### config.mk
export PLATFORM = ihp-sg13g2
export DESIGN_NAME = en_reg_pipe
export DESIGN_NICKNAME = d
export VERILOG_FILES = /design/src/rtl/en_reg_pipe_pkg.sv /design/src/rtl/en_reg_stage.sv /design/src/rtl/en_reg_pipe.sv
export SDC_FILE = /design/constraint.sdc
export NUM_CORES = 1
export LEC_CHECK = 0
export ABC_AREA = 1
export BUFFER_PORTS_ARGS = -buffer_cell sg13g2_buf_2
export CAP_MARGIN = 5
export CORE_UTILIZATION = 62
export CTS_CLUSTER_DIAMETER = 200
export DETAILED_ROUTE_END_ITERATION = 12
export PLACE_DENSITY_LB_ADDON = 0.12
export SKIP_CTS_REPAIR_TIMING = 1
export SYNTH_ARGS = -nofsm -noshare
export SYNTH_HDL_FRONTEND = slang
export SYNTH_HIERARCHICAL = 1
export SYNTH_SLANG_ARGS = --single-unit
export TNS_END_PERCENT = 5
### constraint.sdc
create_clock -name clk -period 1.45 [get_ports clk]
set_input_delay 0.145 -clock clk [delete_from_list [all_inputs] [get_ports clk]]
set_output_delay 0.145 -clock clk [all_outputs]
set_load 0.05 [all_outputs]
### src/rtl/en_reg_pipe_pkg.sv
// en_reg_pipe_pkg: sizing helper shared by en_reg_pipe and its parents
package en_reg_pipe_pkg;
   function automatic int cnt_w(input int depth);
      return $clog2(depth + 1);
   endfunction
endpackage

### src/rtl/en_reg_stage.sv
// en_reg_stage: one enable-gated data register with its valid tag
module en_reg_stage #(
   parameter int               WIDTH     = 8,
   parameter logic [WIDTH-1:0] RESET_VAL = '0
) (
   input  logic             clk,
   input  logic             reset,
   input  logic             en,
   input  logic             clr_valid,
   input  logic [WIDTH-1:0] d,
   input  logic             v_in,
   output logic [WIDTH-1:0] q,
   output logic             v
);
   always_ff @(posedge clk)
      if (!reset) begin
         q <= RESET_VAL;
         v <= 1'b0;
      end else if (clr_valid)
         v <= 1'b0;
      else if (en) begin
         q <= d;
         v <= v_in;
      end
endmodule

### src/rtl/en_reg_pipe.sv
// en_reg_pipe: stallable DEPTH-stage register pipeline with valid tags, flush and occupancy count
module en_reg_pipe
   import en_reg_pipe_pkg::*;
#(
   parameter int               WIDTH     = 8,
   parameter int               DEPTH     = 4,
   parameter logic [WIDTH-1:0] RESET_VAL = '0
) (
   input  logic                      clk,
   input  logic                      reset,
   input  logic                      en,
   input  logic                      flush,
   input  logic [WIDTH-1:0]          d,
   input  logic                      d_valid,
   output logic [WIDTH-1:0]          q,
   output logic                      q_valid,
   output logic [cnt_w(DEPTH)-1:0]   count
);
   localparam int CW = cnt_w(DEPTH);
   if (DEPTH < 1) begin : g_depth_chk
      $error("en_reg_pipe: DEPTH must be >= 1");
   end
   logic [DEPTH-1:0][WIDTH-1:0] data;
   logic [DEPTH-1:0]            valid;
   logic [DEPTH:0][WIDTH-1:0]   data_in;
   logic [DEPTH:0]              valid_in;
   // Entry i of the *_in chains feeds stage i; the top entry is unused.
   assign data_in  = {data, d};
   assign valid_in = {valid, d_valid};
   for (genvar i = 0; i < DEPTH; i++) begin : g_stage
      en_reg_stage #(
         .WIDTH     (WIDTH),
         .RESET_VAL (RESET_VAL)
      ) u_stage (
         .clk       (clk),
         .reset     (reset),
         .en        (en),
         .clr_valid (flush),
         .d         (data_in[i]),
         .v_in      (valid_in[i]),
         .q         (data[i]),
         .v         (valid[i])
      );
   end
   always_ff @(posedge clk)
      if (!reset || flush)
         count <= '0;
      else if (en)
         count <= count + CW'(d_valid) - CW'(valid[DEPTH-1]);
   assign q       = data[DEPTH-1];
   assign q_valid = valid[DEPTH-1];
endmodule

==> impl_results.md, run 1 <==
* Crit path DAT at 910 ps
* CP Launch Type: flop
* Core footprint at 5806 µm²
* Remaining global-route overflow at 0
* Root Driver: buf_4
* Synth cell types at 17
* Die Span Y at 112.2 µm
* CP max stage delay at 260 ps
* Initial core utilization at 63.72%
* GRT Overall Usage at 5.823%
* Leakage power of the design at 108.9 nW
* Gpl congestion at 0.4676
* Share of cells above drive strength 1 at 15.82%
* Total power draw at 2.209 mW
* Count of final setup violators at 0
* Power Dens Cells at 510.9 nW/µm²
* Initial antenna violation count at 0
* Most Crowded Layer GR: Metal2
* Hold_ws at 115.4 ps
* WL per Instance at 14.24 µm
* H-tree Lvls at 3
* CP Capture Type: flop
* Cell Count Post-Placement at 325
* RSZ-0062 raised after global routing: no
* ANT cells at 0
* Synth Area per Inst at 14.07 µm²
* TAP cells at 0
* DP Area at 4188 µm²
* Via-to-Cell Ratio at 4.304
* CP Depth at 4
* Util after Layout at 74.47%
* Clk sinks at 39
* Cells after Synth at 263
* I/O pin cnt at 25
* Max_slew headroom at 91.88%
* Layout Nets at 349
* Crit path max-delay family: XOR/XNOR gates
* Min-delay worst type: input pin to flop
* Metal3 Resource Use GR at 7.743%
* Dpl hpwl at 3841 µm
* Metal2 usage at 16.72%
* Post-route cell area at 4324 µm²
* Max IR drop VDD at 0.003571 V
* Status: finished clean
* Hold Crit Depth at 3
* Count of pins over their slew limit at 0
* Detailed-router iteration count before antenna repair at 4
* Fin cells at 335
* Fin crit period at 812.1 ps
* Seq/Total Area, Yosys at 51.64%
* Mapped Area at 3700 µm²
* Final hold viol count at 0
* Vias at 1442
* Layout Skew at 3.403 ps
* CP bufs+invs at 0
* Worst slack, placed at 539.6 ps
* Worst-skew pair later-pin latency at 220 ps
* Fin crit share at 56.01%
* Largest net degree at the start of global routing at 9
* Final setup TNS at 0 ps
* Crit-path max FO at 5
* GR Layer Usage Metal4 at 0%
* Die width at 112.2 µm
* Worst Setup Slack, final at 637.9 ps
* CP cell instances: xor2_1 > nand2_2 > xnor2_1 > a21oi_1
* IO buf count at 24
* ANT nets after route at 0
* Yosys reg bits at 39
* First-pass GRT wire length at 8193 µm
* DRC at 0
* WP data required at 1550 ps
* Initial drt markers at 45
* Measured slew at the worst slew-check pin at 203.7 ps
* Crit-path slowest cell: dfrbpq_1
* Max cap viols at 0
* Max-fanout violation count at 0
* Max Freq at 1.231 GHz
* Crit path kind: flop to flop
* Vias in the first global route at 1499
* Reg2reg path depth at 4
* Std-Cell Rows at 20
* Longest Clk Path Bufs at 2
* Die ar. at 12600 µm²
* Final wirelength at 4771 µm
* Clock tree from TritonCTS: done
* Synth warn at 7
* Layout area overhead at 16.87%
* CTS Buf Count at 9
* Clock slew at reported path FFs at 40 ps
## flip-flops by register name (all words and copies together) (netlist names)
signal,flops
g_stage.u_stage/v,4
count,3
g_stage.u_stage/q,32
## cell type report
class	count	area [µm²]
Clock buffer	9	130.6
Clock inverter	1	5.443
Timing Repair Buffer	32	277.6
Tie cell	39	283.0
Multi-Input combinational cell	170	1441
Inverter	45	275.8
Fill cell	302	1482
Sequential cell	39	1911
## layer usage
| metal | routed length, µm | vias to the layer above |
|---|---|---|
| Metal5 | 0 | - |
| Metal3 | 1741 | 10 |
| Metal4 | 41 | 0 |
| Metal2 | 2988 | 538 |
| Metal1 | - | 894 |
## tightest hold or removal path: cells and delay by family
kind                   cells  cell delay [ps]
buffers and inverters      1               80
and+or+nand+nor            1               40
AOI/OAI and AO/OA          1               30
## where the power goes
group | switching (mW) | internal, mW
logic | 0.122 | 0.0928
registers | 0.0156 | 1.52
clock network | 0.227 | 0.229
## final timing paths
path / startpoint / endpoint / slack [ps]
max: count[0] / count[1] / 640
min: reset / g_stage[0].u_stage/v / 120
max reg2reg: count[0] / count[1] / 640
min reg2reg: g_stage[0].u_stage/v / g_stage[0].u_stage/v / 300
## cell families after synthesis
kind of cell / after synthesis / share of synthesized area (%)
and+or+nand+nor: 157 / 35.16
xor gates and xnor gates: 4 / 1.569
AOI/OAI and AO/OA: 9 / 2.207
other: 5 / 0.9809
DFF: 39 / 51.64
buffers and inverters: 49 / 8.436
## cells in the final DEF, fill, tap and decap left out
master	Yosys	routed
buf_2	4	25
nand2_2	5	5
buf_1	0	7
nand2_1	79	79
xor2_1	1	1
nand2b_1	32	32
xnor2_1	3	3
nand4_1	1	1
inv_1	36	37
a21oi_1	7	7
dfrbpq_1	39	39
inv_4	4	4
o21ai_1	2	2
nor2_2	5	5
nand3_1	2	2
inv_2	5	5
buf_4	0	9
tiehi	5	39
nor2b_1	33	33
## Yosys cell counts, drive strengths merged
cell type / count / area (µm²)
o21ai: 2 / 18.14
inv: 45 / 275.8
dfrbpq: 39 / 1911
nand4: 1 / 10.89
buf: 4 / 36.29
nand2: 84 / 627.8
nor2: 5 / 54.43
xor2: 1 / 14.52
nand2b: 32 / 290.3
tiehi: 5 / 36.29
a21oi: 7 / 63.50
nor2b: 33 / 299.4
nand3: 2 / 18.14
xnor2: 3 / 43.55
No activity file was read; power rests on OpenSTA's default activity.
==> run 2: changes to the inputs <==
Settings changed: ABC_AREA 1 to 0, CORE_UTILIZATION 62 to 57.
Clock period 1.45 ns to 0.8 ns, I/O delays scaled along.
==> run 2 against run 1 <==
Clock power rose by 100%; highest routed layer unchanged; area after synthesis fell by 2.0%; total power rose by 74%; via count fell by 9.8%.
==> impl_results.md, run 2 <==
* Share of cells above drive strength 1 at 17.03% (+1.2 points)
* Detailed-router iteration count before antenna repair at 4 (unchanged)
* Hold Startpoint: d_valid
* Clk sinks at 39 (unchanged)
* Final hold viol count at 0 (unchanged)
* Layout area overhead at 21.07%
* Post-synth top area share at 52.70% (+1.1 points)
* Count leader, synth: and2_1
* Fin crit period at 794.9 ps (-17.28 ps)
* Synth cell count leaders: 65 x and2_1, 39 x dfrbpq_1, 34 x mux2_1
* Biggest register: g_stage.u_stage/q
* Crit-path max FO at 6 (+1)
* Initial drt markers at 45 (unchanged)
* Leakage power of the design at 125.8 nW (+16%)
* H-tree Lvls at 3 (unchanged)
* GRT Overall Usage at 5.333% (-0.49 points)
* Layout Nets at 284 (-19%)
* Clock tree from TritonCTS: done
* Std-Cell Rows at 20 (unchanged)
* Fin crit share at 99.36% (+43 points)
* Max-fanout violation count at 0 (unchanged)
* Mapped Area at 3625 µm² (-2.0%)
* Fin cells at 276 (-18%)
* Reg2Reg Setup Slack at 5 ps (-630 ps)
* Yosys top cell by area: dfrbpq_1
* Measured slew at the worst slew-check pin at 227.0 ps (+23.37 ps)
* Status: finished clean
* Synth Area per Inst at 19.28 µm² (+37%)
* Worst-skew pair later-pin latency at 220 ps (about the same)
* Critical Path Start: g_stage[3].u_stage/v
* Clock power share at 24.1% (+3.4 points)
* Worst slack, placed at 46.39 ps (-493.3 ps)
* Synth warn at 7 (unchanged)
* Sw Pwr at 0.5477 mW (+50%)
* CP max stage delay at 220 ps (-40 ps)
* Reg-to-Reg Start: g_stage[3].u_stage/v
* Count of final setup violators at 0 (unchanged)
* Worst Setup Slack, final at 5.137 ps (-632.7 ps)
* Remaining global-route overflow at 0 (unchanged)
* WL per Instance at 16.29 µm (+14%)
* Initial antenna violation count at 0 (unchanged)
* Root Driver: buf_4
* Core footprint at 5988 µm² (+3.1%)
* Die Span Y at 114.8 µm (+2.2%)
* Layout Skew at 3.835 ps (+0.4320 ps)
* Crit Reg-Reg Endpoint: count[2]
* Largest net degree at the start of global routing at 9 (unchanged)
* Gpl congestion at 0.4824 (+3.2%)
* Min-delay worst type: input pin to flop
* Final wirelength at 4496 µm (-5.8%)
* Crit-path slowest cell: dfrbpq_2
* Die ar. at 13170 µm² (+4.5%)
* Seq/Total Area, Yosys at 52.70% (+1.1 points)
* Yosys reg bits at 39 (unchanged)
* WP data required at 900 ps (-650 ps)
* Max IR drop VDD at 0.004824 V (+35%)
* Largest register FFs at 32 (unchanged)
* Logic pwr share at 6.2% (-3.5 points)
* Reg power frac at 69.7% (about the same)
* # fillers at 270 (-11%)
* Crit path DAT at 890 ps (-20 ps)
* ANT nets after route at 0 (unchanged)
* CP cell instances: nor2b_1 > a22oi_1 > or3_1 > a21oi_1
* Crit path kind: flop to flop
* Main synth FF type: dfrbpq_1
* Cell Int Power at 3.305 mW (+79%)
* Sw Ratio at 14.22% (-2.3 points)
* Count of pins over their slew limit at 0 (unchanged)
* ANT cells at 0 (unchanged)
* Reg2reg path depth at 4 (unchanged)
* Cells after Synth at 188 (-29%)
* First-pass GRT wire length at 7538 µm (-8.0%)
* Worst Hold End: g_stage[0].u_stage/v
* Cell Count Post-Placement at 257 (-21%)
* Longest Clk Path Bufs at 2 (unchanged)
* Most common cell after layout, fill and taps aside: and2_1
* Largest regs: g_stage.u_stage/q x32, g_stage.u_stage/v x4, count x3
* DRC at 0 (unchanged)
* Initial core utilization at 60.55% (-3.2 points)
* CTS Buf Count at 9 (unchanged)
* CP Capture Type: flop
* Max_slew headroom at 90.95% (-0.93 points)
* Synth area leaders: dfrbpq_1 53%, mux2_1 17%, and2_1 16%
* Clock slew at reported path FFs at 40 ps (about the same)
* TAP cells at 0 (unchanged)
* Power Dens Cells at 877.8 nW/µm² (+72%)
* Dpl hpwl at 3456 µm (-10%)
* Synth cell types at 17 (unchanged)
* Vias in the first global route at 1364 (-9.0%)
* I/O pin cnt at 25 (unchanged)
* CP Launch Type: flop
* Hold Crit Depth at 3 (unchanged)
* Die width at 114.8 µm (+2.2%)
* Max cap viols at 0 (unchanged)
* Via-to-Cell Ratio at 4.710 (+9.4%)
* Max Freq at 1.258 GHz (+2.2%)
* IO buf count at 24 (unchanged)
* Most frequent cells in the layout: 65 x and2_1, 39 x tiehi, 36 x dfrbpq_1
* Vias at 1300 (-9.8%)
-- run 2: worst max-delay path: cells and delay by family, from the launching register on --
family             cells  cell delay, ps
DFF                    1             220
and+or+nand+nor        2             270
AOI/OAI and AO/OA      2             180
-- run 2: through the flow --
step | TNS [ps] | hold slack [ps] | cell area [µm²] | total power [mW] | util, %
after floorplan | -4.525 | 180.7 | 3877 | 2.881 | -
after global placement | 0 | 272.0 | 4188 | 2.947 | 69.94
after detailed placement | 0 | 283.3 | 4188 | 2.954 | 69.94
after CTS | 0 | 63.97 | 4367 | 3.883 | 72.94
after global routing | -28.62 | 63.44 | 4389 | 3.990 | 73.30
final | 0 | 68.70 | 4389 | 3.853 | 73.30
-- run 2: worst max path at each step --
stage                                   end  slack [ps]  cells past startpoint
CTS                                count[2]          30                      4
global route                       count[2]         -30                      4
global placement    g_stage[1].u_stage/q[6]          70                      3
detailed placement                 count[2]          50                      4
floorplan                          count[2]          -5                      4
finish                             count[2]           5                      4
-- run 2: final cells by class --
class                      instances  area [µm²]  share of cell area, %
clock buffer                      15       174.2                  3.969
sequential                        39        1916                  43.65
multi-input combinational        134        1537                  35.01
clock inverter                     1       5.443                 0.1240
tie                               39       283.0                  6.449
inverter                           2       10.89                 0.2480
timing repair buffer              46       462.7                  10.54
-- run 2: metal layers --
layer	share of wire, %	wire, µm	track usage (%)
Metal2	56	2524	13.89
Metal3	43	1913	8.131
Metal4	1.3	58	0
Metal5	0	0	0
-- run 2: power by group through the flow --
stage	clock, mW	sequential (mW)	combinational [mW]
finish	0.928	2.68	0.241
floorplan	0	2.72	0.164
global route	1.04	2.68	0.265
global placement	0	2.72	0.231
CTS	0.962	2.68	0.238
detailed placement	0	2.72	0.238
-- run 2: kinds of logic after synthesis --
logic type             share of synthesized area (%)
AO/OA/AOI/OAI                                  1.801
XOR/XNOR                                      0.8008
buffers and inverters                          3.904
flip-flops                                     52.70
multiplexers                                   17.02
other                                          1.001
AND/OR/NAND/NOR                                22.77
==> run 3: changes to the inputs <==
Settings changed: ABC_AREA 0 to 1, CELL_PAD_IN_SITES_DETAIL_PLACEMENT from default to 1, CELL_PAD_IN_SITES_GLOBAL_PLACEMENT from default to 1, CORE_UTILIZATION 57 to 36.
==> run 3 against run 2 <==
Combinational power is 66% higher; final cell count is 23% higher; worst hold slack worse by 14 ps; non-clock buffer count is 10 lower; critical path type unchanged; maximum frequency is 7.3% higher; clock power is 9.8% lower; routed wire length is 18% higher; via count is 16% higher; clock skew is 2.3 ps higher; critical endpoint is now count[1]; critical path depth stayed put; flip-flop and latch count stayed put; final area is 0.25% lower.
==> impl_results.md, run 3 (synthesis gave the netlist of run 1 again) <==
* Final wirelength at 5288 µm (+18%)
* Std-Cell Rows at 26 (+30%)
* Crit-path max FO at 5 (-1)
* Remaining global-route overflow at 0 (unchanged)
* Initial antenna violation count at 0 (unchanged)
* Metal2 usage at 11.33% (-2.6 points)
* Detailed-router iteration count before antenna repair at 4 (unchanged)
* Leakage power of the design at 328.2 nW (+160%)
* Sw Ratio at 16.74% (+2.5 points)
* Max cap viols at 0 (unchanged)
* Vias at 1504 (+16%)
* Post-route cell area at 4378 µm² (-0.25%)
* Root Driver: buf_4
* CP Launch Type: flop
* Most Crowded Layer GR: Metal2
* Fin cells at 339 (+23%)
* Most common cell after layout, fill and taps aside: nand2_1
* H-tree Lvls at 3 (unchanged)
* WP data required at 900 ps (about the same)
* Cell Count Post-Placement at 328 (+28%)
* Power Dens Cells at 918.8 nW/µm² (+4.7%)
* Final setup TNS at 0 ps (unchanged)
* Largest regs: g_stage.u_stage/q x32, g_stage.u_stage/v x4, count x3
* WL per Instance at 15.60 µm (-4.2%)
* Largest net degree at the start of global routing at 9 (unchanged)
* Die ar. at 18600 µm² (+41%)
* Die Span Y at 136.4 µm (+19%)
* CTS Buf Count at 9 (unchanged)
* Count of final setup violators at 0 (unchanged)
* Reg power frac at 69.3% (-0.4 points)
* I/O pin cnt at 25 (unchanged)
* Metal3 Resource Use GR at 6.879% (-1.3 points)
* GRT Overall Usage at 4.423% (-0.91 points)
* RSZ-0062 raised after global routing: yes
* Layout area overhead at 18.34%
* Sw Pwr at 0.6733 mW (+23%)
* Count of pins over their slew limit at 0 (unchanged)
* Util after Layout at 44.19% (-29 points)
* Logic pwr share at 9.9% (+3.7 points)
* Measured slew at the worst slew-check pin at 189.2 ps (-37.81 ps)
* Clock power share at 20.8% (-3.3 points)
* GR Layer Usage Metal4 at 0% (unchanged)
* Dpl hpwl at 4198 µm (+21%)
* Crit path kind: flop to flop
* IO buf count at 24 (unchanged)
* Status: finished clean
* ANT cells at 0 (unchanged)
* Biggest register: g_stage.u_stage/q
* Fin crit period at 740.9 ps (-53.92 ps)
* Layout Skew at 6.167 ps (+2.332 ps)
* Layout Nets at 353 (+24%)
* Worst-skew pair later-pin latency at 220 ps (about the same)
* Via-to-Cell Ratio at 4.437 (-5.8%)
* Longest Clk Path Bufs at 2 (unchanged)
* Total power draw at 4.023 mW (+4.4%)
* Cell Int Power at 3.349 mW (+1.3%)
* Gpl congestion at 0.4656 (-3.5%)
* Min-delay worst type: input pin to flop
* Initial core utilization at 37.34% (-23 points)
* Crit path DAT at 840 ps (-50 ps)
* Max-fanout violation count at 0 (unchanged)
* DRC at 0 (unchanged)
* Share of cells above drive strength 1 at 17.11% (+0.080 points)
* Clock slew at reported path FFs at 40 ps (about the same)
* TAP cells at 0 (unchanged)
* Most frequent cells in the layout: 78 x nand2_1, 39 x tiehi, 37 x inv_1, 37 x dfrbpq_1, 33 x nor2b_1
* Core footprint at 9907 µm² (+65%)
* Clock tree from TritonCTS: done
* Max Freq at 1.350 GHz (+7.3%)
* Clk sinks at 39 (unchanged)
* DP Area at 4231 µm² (+1.0%)
* Max_slew headroom at 92.45% (+1.5 points)
* Vias in the first global route at 1631 (+20%)
* Initial drt markers at 48 (+6.7%)
* Largest register FFs at 32 (unchanged)
* ANT nets after route at 0 (unchanged)
* CP Capture Type: flop
* # fillers at 734 (+170%)
* Max IR drop VDD at 0.01167 V (+140%)
* First-pass GRT wire length at 9021 µm (+20%)
* Fin crit share at 92.62% (-6.7 points)
* Die width at 136.4 µm (+19%)
* Final hold viol count at 0 (unchanged)
==> run 3: cell types whose count changed in the layout (fill, tap and decap cells not counted), moves of 5 or more <==
cell	delta
nand2b_1	+23
nand2_1	+73
nor2b_1	+31
nor2_2	+5
mux2_1	-34
inv_1	+34
nor2_1	-5
inv_2	+5
buf_1	-12
and2_1	-65
nand2_2	+6
==> run 3: power groups by stage <==
stage	clock [mW]	sequential (mW)	combinational [mW]
6_report	0.837	2.79	0.399
5_1_grt	0.956	2.79	0.456
4_1_cts	0.875	2.79	0.406
3_5_place_dp	0	2.82	0.403
3_3_place_gp	0	2.82	0.396
2_1_floorplan	0	2.86	0.245
==> run 3: final cells by class <==
class / instances / area (µm²) / area share (%)
inverters: 45 / 275.8 / 6.299
clock buffers: 9 / 130.6 / 2.984
flip-flops and latches: 39 / 1914 / 43.72
repair buffers: 36 / 324.8 / 7.418
clock inverters: 1 / 5.443 / 0.1243
multi-input cells: 170 / 1444 / 32.99
tie cells: 39 / 283.0 / 6.465
==> run 3: critical path: stages, from the launching register on <==
cell and delay, ps:
dfrbpq_2 220, xor2_1 160, nand2_2 70, xnor2_1 100, a21oi_1 70
==> run 3: layer usage <==
layer | up-vias | routed length, µm
Metal1 | 907 | -
Metal2 | 595 | 3046
Metal3 | 2 | 2225
Metal4 | 0 | 15
Metal5 | - | 0
==> run 3: stage by stage <==
| stage | setup slack, ps | hold slack (ps) |
|---|---|---|
| floorplan | -2.120 | 155.5 |
| global placement | 56.19 | 291.1 |
| detailed placement | 29.78 | 292.0 |
| CTS | 44.73 | 60.76 |
| global route | -20.75 | 39.76 |
| finish | 59.06 | 55.15 |
==> run 3: worst paths after layout <==
check / from / end / slack, ps / cells past startpoint
hold reg to reg: g_stage[1].u_stage/v / g_stage[1].u_stage/v / 300 / 2
setup / recovery: count[0] / count[1] / 60 / 4
hold / removal: reset / g_stage[3].u_stage/v / 60 / 3
setup reg to reg: count[0] / count[1] / 60 / 4
